`src/rtl/pulse_stretcher_mc.sv`:
```
// pulse_stretcher_mc: multi-channel runtime-configurable pulse stretcher with hold-off and missed-trigger flags
//   clk            : single clock, rising edge
//   rst_n          : synchronous active-low reset
//   i_pulse_in     : per-channel trigger inputs
//   i_stretch_len  : output pulse length in cycles (0 disables triggering)
//   i_holdoff_len  : dead time after a pulse before re-arm (0 = none)
//   i_retrig_en    : trigger while stretching reloads the length
//   i_edge_mode    : 1 = rising-edge trigger, 0 = level trigger
//   i_clr_missed   : clears all sticky missed flags
//   o_pulse_out    : stretched pulses (registered)
//   o_busy         : channel not idle (registered)
//   o_missed       : sticky dropped-trigger flags (registered)
module pulse_stretcher_mc #(
    parameter int NUM_CH = 4,
    parameter int CNT_W  = 8
) (
    input  logic              clk,
    input  logic              rst_n,
    input  logic [NUM_CH-1:0] i_pulse_in,
    input  logic [CNT_W-1:0]  i_stretch_len,
    input  logic [CNT_W-1:0]  i_holdoff_len,
    input  logic              i_retrig_en,
    input  logic              i_edge_mode,
    input  logic              i_clr_missed,
    output logic [NUM_CH-1:0] o_pulse_out,
    output logic [NUM_CH-1:0] o_busy,
    output logic [NUM_CH-1:0] o_missed
);
    typedef enum logic [1:0] {IDLE, STRETCH, HOLDOFF} state_t;
    logic [NUM_CH-1:0] r_pulse_in_d;
    logic [NUM_CH-1:0] w_trig;
    logic [CNT_W-1:0]  w_stretch_ld;
    logic [CNT_W-1:0]  w_holdoff_ld;
    assign w_trig = i_edge_mode ? (i_pulse_in & ~r_pulse_in_d) : i_pulse_in;
    // saturating load values so a zero length never wraps the counter
    assign w_stretch_ld = (i_stretch_len == '0) ? '0 : i_stretch_len - CNT_W'(1);
    assign w_holdoff_ld = (i_holdoff_len == '0) ? '0 : i_holdoff_len - CNT_W'(1);
    always_ff @(posedge clk) begin
        if (!rst_n) r_pulse_in_d <= '0;
        else r_pulse_in_d <= i_pulse_in;
    end
    for (genvar g = 0; g < NUM_CH; g++) begin : g_ch
        state_t           r_state;
        state_t           w_state_nx;
        logic [CNT_W-1:0] r_cnt;
        logic [CNT_W-1:0] w_cnt_nx;
        logic             w_miss_set;
        logic             r_pulse;
        logic             r_busy;
        logic             r_missed;
        always_comb begin
            w_state_nx = r_state;
            w_cnt_nx   = r_cnt;
            w_miss_set = 1'b0;
            case (r_state)
                IDLE: begin
                    if (w_trig[g] && i_stretch_len != '0) begin
                        w_state_nx = STRETCH;
                        w_cnt_nx   = w_stretch_ld;
                    end
                end
                STRETCH: begin
                    // reload takes priority over expiry; a non-retrig trigger only flags and keeps counting
                    if (w_trig[g] && i_retrig_en) begin
                        w_cnt_nx = w_stretch_ld;
                    end else begin
                        w_miss_set = w_trig[g];
                        if (r_cnt == '0) begin
                            w_state_nx = (i_holdoff_len == '0) ? IDLE : HOLDOFF;
                            w_cnt_nx   = w_holdoff_ld;
                        end else begin
                            w_cnt_nx = r_cnt - CNT_W'(1);
                        end
                    end
                end
                HOLDOFF: begin
                    w_miss_set = w_trig[g];
                    if (r_cnt == '0) w_state_nx = IDLE;
                    else w_cnt_nx = r_cnt - CNT_W'(1);
                end
                default: w_state_nx = IDLE;
            endcase
        end
        // outputs registered from next state so they coincide with the state register
        always_ff @(posedge clk) begin
            if (!rst_n) begin
                r_state  <= IDLE;
                r_cnt    <= '0;
                r_pulse  <= 1'b0;
                r_busy   <= 1'b0;
                r_missed <= 1'b0;
            end else begin
                r_state  <= w_state_nx;
                r_cnt    <= w_cnt_nx;
                r_pulse  <= (w_state_nx == STRETCH);
                r_busy   <= (w_state_nx != IDLE);
                r_missed <= w_miss_set | (r_missed & ~i_clr_missed);
            end
        end
        assign o_pulse_out[g] = r_pulse;
        assign o_busy[g]      = r_busy;
        assign o_missed[g]    = r_missed;
    end
endmodule

```
`config.mk`:
```
export PLATFORM = asap7
export DESIGN_NAME = pulse_stretcher_mc
export DESIGN_NICKNAME = d
export VERILOG_FILES = /design/src/rtl/pulse_stretcher_mc.sv
export SDC_FILE = /design/constraint.sdc
export NUM_CORES = 1
export LEC_CHECK = 0
export ABC_AREA = 1
export BUFFER_PORTS_ARGS = -buffer_cell BUFx2_ASAP7_75t_R
export CORE_ASPECT_RATIO = 0.75
export CORE_MARGIN = 2
export CORE_UTILIZATION = 55
export CORNER = TC
export CTS_BUF_LIST = BUFx4_ASAP7_75t_R BUFx8_ASAP7_75t_R
export CTS_CLUSTER_SIZE = 28
export DETAILED_ROUTE_END_ITERATION = 10
export PLACE_DENSITY = 0.74
export SLEW_MARGIN = 20
export SYNTH_ARGS = -nofsm -noshare
export SYNTH_HDL_FRONTEND = slang
export SYNTH_SLANG_ARGS = --single-unit
```
`constraint.sdc`:
```
# times in ps, capacitances in fF
create_clock -name clk -period 480 [get_ports clk]
set_clock_uncertainty 10 [all_clocks]
set_input_delay 120 -clock clk [delete_from_list [all_inputs] [get_ports clk]]
set_output_delay 120 -clock clk [all_outputs]
set_load 3 [all_outputs]
```
==> results of run 1 <==
[where the power goes]
group	switching, uW	internal [uW]	total, uW
clock	45.9	25.1	71.0
sequential	16.2	150	166
combinational	140	90.2	230
total	202	265	468
[worst min-delay path, delay by kind of cell, from the launching register on]
| kind | cells | cell delay (ps) |
|---|---|---|
| flops | 1 | 53 |
| buf+inv | 1 | 17 |
| compound gates | 2 | 20 |
[routing by layer]
metal | track usage (%) | vias to the layer above | share of wire [%]
M1 | - | 1915 | -
M2 | 19.5 | 2571 | 44
M3 | 13.2 | 274 | 43
M4 | 2.08 | 27 | 12
M5 | 1.26 | 0 | 1.5
M6 | 0 | 0 | 0
M7 | 0 | - | 0
[state kept, by name (all words and copies together) (netlist names)]
register and cells:
g_ch.r_cnt 32, r_pulse_in_d 4, g_ch.r_missed 4, g_ch.r_busy 4, g_ch.r_pulse 4, g_ch.r_state 4
[stage by stage]
stage | instance area, sq um | utilization [%] | worst slack [ps] | cells
CTS | 70.9 | 61.1 | 139 | 685
global placement | 70.1 | 60.4 | 81.7 | 677
global route | 70.9 | 61.1 | 129 | 685
detailed placement | 70.1 | 60.4 | 70.0 | 677
finish | 70.9 | 61.1 | 135 | 685
floorplan | 66.8 | - | 130 | 590
[cell families after synthesis]
kind of cell	after synthesis	synth area share [%]
XOR/XNOR	23	5.52
AND/OR/NAND/NOR	249	36.5
flip-flops	52	22.7
buffers and inverters	102	7.99
AO/OA/AOI/OAI	164	27.3
[layout make-up]
class | count | share of cell area (%)
Tap cell | 68 | 2.80
Multi-Input combinational cell | 436 | 65.3
Sequential cell | 52 | 21.4
Clock inverter | 2 | 0.267
Inverter | 83 | 5.41
Clock buffer | 6 | 0.864
Timing Repair Buffer | 38 | 3.95
[worst max-delay path by stage]
stage	from	end	slack, ps	cells after the start
floorplan	i_edge_mode	g_ch[0].r_cnt[1]	130	10
global placement	i_holdoff_len[0]	g_ch[0].r_cnt[2]	82	11
detailed placement	i_stretch_len[0]	g_ch[1].r_cnt[1]	70	10
CTS	i_stretch_len[0]	g_ch[1].r_cnt[1]	139	10
global route	i_stretch_len[0]	g_ch[1].r_cnt[1]	129	10
finish	i_stretch_len[0]	g_ch[1].r_cnt[1]	135	10
[synthesized netlist by cell type, drive strengths merged]
cell | number | area, sq um
OAI21 | 68 | 7.93
INV | 83 | 3.83
XOR2 | 21 | 3.37
OR3 | 3 | 0.262
NOR3 | 4 | 0.773
NAND3 | 9 | 1.57
AOI21 | 46 | 5.37
OR2 | 2 | 0.175
OA21 | 10 | 1.02
OR4 | 2 | 0.204
NAND2 | 81 | 7.32
DFFHQN | 52 | 15.2
AO21 | 32 | 2.80
AOI22 | 6 | 0.875
NOR2 | 112 | 10.9
XNOR2 | 2 | 0.321
AND2 | 30 | 2.62
BUF | 19 | 1.50
AND3 | 6 | 0.525
AO22 | 2 | 0.262
==> impl_results.md, run 1 <==
* Max-slew violation count at 0
* Sequential-to-total area share from yosys stat at 22.7%
* R2R Setup Slk at 145 ps
* Total length of routed M3 wires at 587 microns
* Yosys Warn Count at 1
* Root Driver: BUFx4
* DIE AREA at 227 sq um
* Slowest CP cell: NAND3x1
* Num Clock Sinks at 52
* R2r endpoint: g_ch[1].r_cnt[1]
* Worst path cell trace: BUFx2, NOR2x2, INVx1, NOR2x1, NAND3x1, AOI21x1, NAND2x1, BUFx3, OAI21x1, AOI21x1
* Remaining DRCs at 0
* Min-delay worst type: flop to flop
* Post-route ant nets at 0
* Final setup fails at 0
* Post_cts resized at 0
* Hold_buf cts at 0
* Yosys cell types at 28
* CP delay by family, top: simple AND/OR/NAND/NOR gates
* Syn nets at 615
* Critical Path Start Type: input port
* CP peak stage delay at 42 ps
* Vias in the first global route at 4273
* Nets@finish at 641
* Initial cell density of the core at 57.6%
* Die X-Extent at 16.7 microns
* First-pass GRT wire length at 2.17 mm
* WL final at 1.37 mm
* R2r worst-path depth at 8
* RSZ-0062 raised after global routing: false
* Status: finished clean
* Via count at 4787
* PD cells at 6600 nW/um^2
* Commonest cells after routing, fill and taps aside: NOR2x1, NAND2x1, INVx1
* Layout fillers at 623
* FF/Latch Area at 15.2 sq um
* Drt first pass iters at 4
* Mean area per synthesized cell at 0.113 sq um
* I/O pins at 37
* Max_slew headroom at 37.6%
* Clock Pin Slew Worst Setup and Hold Paths at 31 ps
* Drt wl/cell at 2.00 microns
* Drt via density at 6.99
* Most frequent CP cell: AOI21x1
* Placed wire-length estimate at 1.10 mm
* Worst EP required at 517 ps
* Area of the multi-input gates at 46.3 sq um
* M4 wire length at 162 microns
* GR Overflow Total at 0
* Skew-Pair Late Insertion Delay at 64 ps
* GRT Overall Usage at 7.43%
* CP max FO at 9
* CORE AREA at 116 sq um
* Setup crit end kind: flop
* Commonest non-fill, non-tap cell in the layout: NOR2x1
* Largest net degree at the start of global routing at 33
* WHS Path Cells at 3
* Final hold violations at 0
* Synthesized cell area at 66.8 sq um
* Die Ht at 13.5 microns
* Fraction of layout cells with a size suffix above 1 at 23.5%
* N_diodes at 0
* PnR Total Power at 468 uW
* Clock Tree Buf Depth at 2
* Tcrit/Tclk final at 71.9%
* Synthesized flop and latch total at 52
* Post-CTS Setup Bufs at 0
* Max Cap Viol at 0
* Hold WS at 61.6 ps
* Fmax at 2.90 GHz
* Reg2Reg Launch Point: g_ch[1].r_cnt[1]
* Crit path buffers/inverters at 3
* CTS tree: done
* Lkg Pwr at 0.0532 uW
* Htree depth at 2
* Tmin final at 345 ps
* Hold path startpoint: g_ch[2].r_cnt[7]
* Worst path arrival time at 382 ps
* Setup_tns at 0 ps
* CP Class: input port to flop
* Initial DRC Count at 65
* M2 wire length at 599 microns
* CTS buffer count at 5
* PortBufs at 36
* Maximum vdd drop at 1.66 mV
* Worst hold endpoint: g_ch[2].r_cnt[7]
* Row count at 34
* Area grow syn2layout at 6.11%
* Routability cong. at 0.607
* Slew @ Worst Pin at 200 ps
* Syn Inst Count at 590
(Power assumes the default switching activity.)
==> run 2, diff against run 1 <==
--- a/config.mk
+++ b/config.mk
@@ -5,7 +5,7 @@
 export SDC_FILE = /design/constraint.sdc
 export NUM_CORES = 1
 export LEC_CHECK = 0
-export ABC_AREA = 1
+export ABC_AREA = 0
 export BUFFER_PORTS_ARGS = -buffer_cell BUFx2_ASAP7_75t_R
 export CORE_ASPECT_RATIO = 0.75
 export CORE_MARGIN = 2
==> constraint.sdc (replaced) <==
# times in ps, capacitances in fF
create_clock -name clk -period 325 [get_ports clk]
set_clock_uncertainty 10 [all_clocks]
set_input_delay 81.25 -clock clk [delete_from_list [all_inputs] [get_ports clk]]
set_output_delay 81.25 -clock clk [all_outputs]
set_load 3 [all_outputs]
==> run 2 against run 1 <==
Net effect:
- setup slack lost 110 ps
- utilization grew 4.3 points
- sequential share of layout area up 2.8 points
- clock power grew 38%
- cell count is 15% lower
- largest power group unchanged
- die area decreased by 13%
- count of clock-buffer cells in the layout unchanged
- wire length shrank 9.8%
- largest cell class unchanged
==> impl_results.md, run 2 <==
* Placed wire-length estimate at 956 microns
* Sequential-to-total area share from yosys stat at 27.6%
* Max-slew violation count at 0
* Skew-Pair Late Insertion Delay at 60 ps
* Most common cell in the netlist: DFFHQNx1
* Layout fillers at 539
* Fmax at 3.30 GHz
* Yosys Warn Count at 1
* FF/Latch Area at 15.2 sq um
* Hold WS at 31.4 ps
* Routability cong. at 0.574
* Die X-Extent at 15.5 microns
* First-pass GRT wire length at 1.95 mm
* Hold_buf cts at 0
* Syn Inst Count at 450
* CTS tree: done
* GR Overflow Total at 0
* Area grow syn2layout at 14.2%
* CTS buffer count at 5
* Worst path arrival time at 350 ps
* Setup_tns at 0 ps
* Initial cell density of the core at 57.3%
* Syn nets at 475
* Remaining DRCs at 0
* Post-route ant nets at 0
* Synthesized flop and latch total at 52
* N_diodes at 0
* M2 wire length at 450 microns
* Post_cts resized at 0
* Placed Cells at 574
* Root Driver: BUFx4
* DIE AREA at 197 sq um
* Min-delay worst type: input port to flop
* Share of the synthesized area in the top cell type at 27.6%
* CORE AREA at 95.8 sq um
* Status: finished clean
* Synthesized cell area at 54.9 sq um
* CP max FO at 7
* CP Class: flop to flop
* Vias in the first global route at 4002
* Critical Path Start Type: flop
* Worst path cell trace: AND5x1, AND4x1, NAND2x1, AO33x2, AO21x1, OA211x2
* Xor and xnor area share after synthesis at 5.26%
* Crit path buffers/inverters at 0
* Post-CTS Setup Bufs at 0
* Lkg Pwr at 0.0537 uW
* Slowest CP cell: DFFHQNx1
* Area of the multi-input gates at 35.3 sq um
* Htree depth at 2
* Largest register FFs at 32
* Worst EP required at 371 ps
* Via count at 4477
* Slew @ Worst Pin at 65.9 ps
* GRT Overall Usage at 7.47%
* I/O pins at 37
* Clock Tree Buf Depth at 2
* Largest net degree at the start of global routing at 30
* Tmin final at 303 ps
* Compound-Gate Fraction of Synth Area at 33.4%
* Row count at 31
* Tcrit/Tclk final at 93.4%
* PortBufs at 36
* Area share of fa/ha/maj cells after synthesis at 0%
* Mean area per synthesized cell at 0.122 sq um
* Fraction of layout cells with a size suffix above 1 at 47.5%
* Maximum vdd drop at 3.10 mV
* Top FF cell, synth: DFFHQNx1
* Drt first pass iters at 4
* Final non-filler cell total at 582
* Drt via density at 7.69
* CP peak stage delay at 59 ps
* Setup crit end kind: flop
* Final hold violations at 0
* M4 wire length at 157 microns
* PD cells at 10700 nW/um^2
* PnR Total Power at 674 uW
* Commonest non-fill, non-tap cell in the layout: DFFHQNx1
* Initial DRC Count at 106
* Max_slew headroom at 79.4%
* Biggest register: g_ch.r_cnt
* Nets@finish at 544
* Max Cap Viol at 0
* Post-synth ARST share at 0%
* Synth area leaders: DFFHQNx1, OA211x2, AO21x1
* Total length of routed M3 wires at 589 microns
* RSZ-0062 raised after global routing: false
* WL final at 1.24 mm
* Yosys cell types at 39
* CP delay by family, top: simple AND/OR/NAND/NOR gates
* Post-synthesis simple-gate area fraction at 25.6%
* Clock Pin Slew Worst Setup and Hold Paths at 31 ps
* Top cell type by total area after synthesis: DFFHQNx1
* Synth top cells by count: DFFHQNx1, INVx1, AO21x1, NAND2x1
* Util after Layout at 65.4%
* Final setup fails at 0
* Max Used Layer: M5
* R2R Setup Slk at 22 ps
* Commonest cells after routing, fill and taps aside: DFFHQNx1, BUFx3, INVx1
* Drt wl/cell at 2.12 microns
* Num Clock Sinks at 52
* Die Ht at 12.7 microns
* Dominant combinational cell family by area after synthesis: compound AO/OA/AOI/OAI gates
[run 2: cell types whose count changed in the layout (fill, tap and decap cells not counted), moves of 18 or more]
cell / delta
OAI21x1: -61
BUFx3: +47
NAND2x1: -36
INVx1: -30
XOR2x2: -18
OA211x2: +37
NOR2x1: -84
AOI21x1: -38
[run 2: logic make-up after synthesis]
logic type | count (synthesis)
DFF | 52
and+or+nand+nor | 151
AOI/OAI and AO/OA | 156
buffers and inverters | 73
xor gates and xnor gates | 18
[run 2: layer usage]
metal,track usage (%),up-vias
M1,-,1754
M2,17.0,2358
M3,14.8,322
M4,2.57,43
M5,1.81,0
M6,0,0
M7,0,-
[run 2: path summary, 6_finish.rpt]
check / start / endpoint / cells after the start
hold / removal: i_pulse_in[1] / r_pulse_in_d[1] / 2
hold reg to reg: g_ch[3].r_missed / g_ch[3].r_missed / 2
setup reg to reg: g_ch[1].r_cnt[1] / g_ch[1].r_cnt[2] / 6
setup / recovery: g_ch[1].r_cnt[1] / g_ch[1].r_cnt[2] / 6
[run 2: final cells by class]
type	count	area share, %
multi-input combinational	325	56.2
sequential	52	24.2
timing repair buffer	91	12.4
inverter	44	3.07
tap	62	2.88
clock buffer	6	0.977
clock inverter	2	0.209
[run 2: power by group]
part           total (uW)  switching, uW  internal (uW)
logic                 325            150            175
registers             251           23.2            228
clock network        97.7           62.1           35.6
total                 674            235            439
[run 2: metrics by stage]
stage	worst slack [ps]	instance area [sq um]
2_1_floorplan	-1.28	54.9
3_3_place_gp	-24.6	61.9
3_5_place_dp	-26.9	61.9
4_1_cts	22.5	62.7
5_1_grt	14.9	62.7
6_report	21.6	62.7
==> run 3, diff against run 2 <==
--- a/config.mk
+++ b/config.mk
@@ -15,6 +15,7 @@
 export CTS_CLUSTER_SIZE = 28
 export DETAILED_ROUTE_END_ITERATION = 10
 export PLACE_DENSITY = 0.74
+export RECOVER_POWER = 25
 export SLEW_MARGIN = 20
 export SYNTH_ARGS = -nofsm -noshare
 export SYNTH_HDL_FRONTEND = slang
==> run 3 against run 2 <==
Net effect:
- non-clock buffer count unchanged
- utilization decreased by 0.11 points
- clock power increased by 0.4%
- wire length about the same
- global-route usage unchanged
- first-iteration DRC count decreased by 17%
- via count increased by 0.27%
- count of clock-buffer cells in the layout unchanged
- largest power group unchanged
==> impl_results.md, run 3 (synthesized netlist as in run 2, its figures left out) <==
* Remaining DRCs at 0
* PortBufs at 36
* Fraction of layout cells with a size suffix above 1 at 47.5%
* Drt wl/cell at 2.12 microns
* Via count at 4489
* Biggest register: g_ch.r_cnt
* Drt via density at 7.71
* Htree depth at 2
* Commonest non-fill, non-tap cell in the layout: DFFHQNx1
* Area grow syn2layout at 14.0%
* Clock Pin Slew Worst Setup and Hold Paths at 31 ps
* Max-slew violation count at 0
* WHS Path Cells at 2
* Routability cong. at 0.574
* Clock Tree Buf Depth at 2
* Worst EP required at 372 ps
* Placed Cells at 574
* Worst path arrival time at 350 ps
* Die Ht at 12.7 microns
* Skew-Pair Late Insertion Delay at 61 ps
* Max Cap Viol at 0
* Commonest cells after routing, fill and taps aside: DFFHQNx1, BUFx3, INVx1
* Util after Layout at 65.3%
* Maximum vdd drop at 3.09 mV
* Num Clock Sinks at 52
* Final hold violations at 0
* Die X-Extent at 15.5 microns
* Status: finished clean
* PnR Total Power at 674 uW
* Drt first pass iters at 4
* Slew @ Worst Pin at 94.1 ps
* Nets@finish at 544
* Initial DRC Count at 88
* CP Class: flop to flop
* Worst hold endpoint: r_pulse_in_d[1]
* WL final at 1.24 mm
* CP max FO at 7
* N_diodes at 0
* Post-CTS Setup Bufs at 0
* Min-delay worst type: input port to flop
* CTS tree: done
* R2r endpoint: g_ch[1].r_cnt[2]
* GR Overflow Total at 0
* RSZ-0062 raised after global routing: false
* Post-route ant nets at 0
* Final non-filler cell total at 582
* Hold path startpoint: i_pulse_in[1]
* Final setup fails at 0
* Lkg Pwr at 0.0534 uW
* Setup crit end kind: flop
* Slowest CP cell: DFFHQNx1
* GRT Overall Usage at 7.47%
* DIE AREA at 197 sq um
* Row count at 31
* Worst path cell trace: AND5x1, AND4x1, NAND2x1, AO33x2, AO21x1, OA211x2
* R2r worst-path depth at 6
* Largest net degree at the start of global routing at 30
* Vias in the first global route at 4002
* Tmin final at 304 ps
* Initial cell density of the core at 57.3%
* Fmax at 3.29 GHz
* PD cells at 10800 nW/um^2
* R2R Setup Slk at 21 ps
* Max_slew headroom at 70.6%
* Root Driver: BUFx4
* I/O pins at 37
* Post_cts resized at 0
* Tcrit/Tclk final at 93.4%
* First-pass GRT wire length at 1.95 mm
* CORE AREA at 95.8 sq um
* Placed wire-length estimate at 956 microns
* Hold_buf cts at 0
* Critical Path Start Type: flop
* Reg2Reg Launch Point: g_ch[1].r_cnt[1]
* CTS buffer count at 5
* CP peak stage delay at 59 ps
* Largest register FFs at 32
## run 3: cell types whose count changed in the layout (fill, tap and decap cells not counted)
cell | before | now
BUFx6f | 6 | 5
BUFx3 | 49 | 47
BUFx2 | 36 | 39
## run 3: cell type report
cell class / count / area, sq um
Clock buffer: 6 / 0.612
Clock inverter: 2 / 0.131
Fill cell: 540 / 33.2
Inverter: 44 / 1.92
Multi-Input combinational cell: 325 / 35.3
Sequential cell: 52 / 15.2
Tap cell: 62 / 1.81
Timing Repair Buffer: 91 / 7.68
## run 3: worst max path at each step
| stage | start | cells after the start | slack [ps] | end |
|---|---|---|---|---|
| 2_1_floorplan | i_stretch_len[1] | 8 | -1 | g_ch[3].r_cnt[7] |
| 3_3_place_gp | i_stretch_len[1] | 9 | -25 | g_ch[2].r_cnt[2] |
| 3_5_place_dp | i_stretch_len[1] | 9 | -27 | g_ch[0].r_cnt[5] |
| 4_1_cts | g_ch[1].r_cnt[1] | 6 | 23 | g_ch[1].r_cnt[2] |
| 5_1_grt | g_ch[1].r_cnt[1] | 6 | 15 | g_ch[1].r_cnt[2] |
| 6_report | g_ch[1].r_cnt[1] | 6 | 21 | g_ch[1].r_cnt[2] |
## run 3: per-layer routing
metal	wire (microns)	global-route usage, %	share of wire [%]
M5	39	1.81	3.2
M3	594	14.8	48
M6	2	0	0.16
M2	446	17.0	36
M7	0	0	0
M4	153	2.57	12
## run 3: per-stage QoR
stage | hold WS (ps) | setup WS [ps] | area [sq um] | setup TNS, ps
floorplan | 56.5 | -1.28 | 54.9 | -1.28
global placement | 58.8 | -24.6 | 61.9 | -555
detailed placement | 59.4 | -26.9 | 61.9 | -589
CTS | 30.9 | 22.5 | 62.7 | 0
global route | 29.8 | 14.8 | 62.6 | 0
finish | 31.6 | 21.5 | 62.6 | 0
## run 3: report_power, final
part	leakage [uW]	switching [uW]	internal, uW
Clock	0.000844	62.4	35.6
Sequential	0.0118	23.2	228
Combinational	0.0408	150	175
Total	0.0534	236	438
## run 3: critical path: cells and delay by family, from the launching register on
kind | cells | cell delay [ps]
AND/OR/NAND/NOR | 3 | 129
AO/OA/AOI/OAI | 3 | 101
flip-flops | 1 | 59
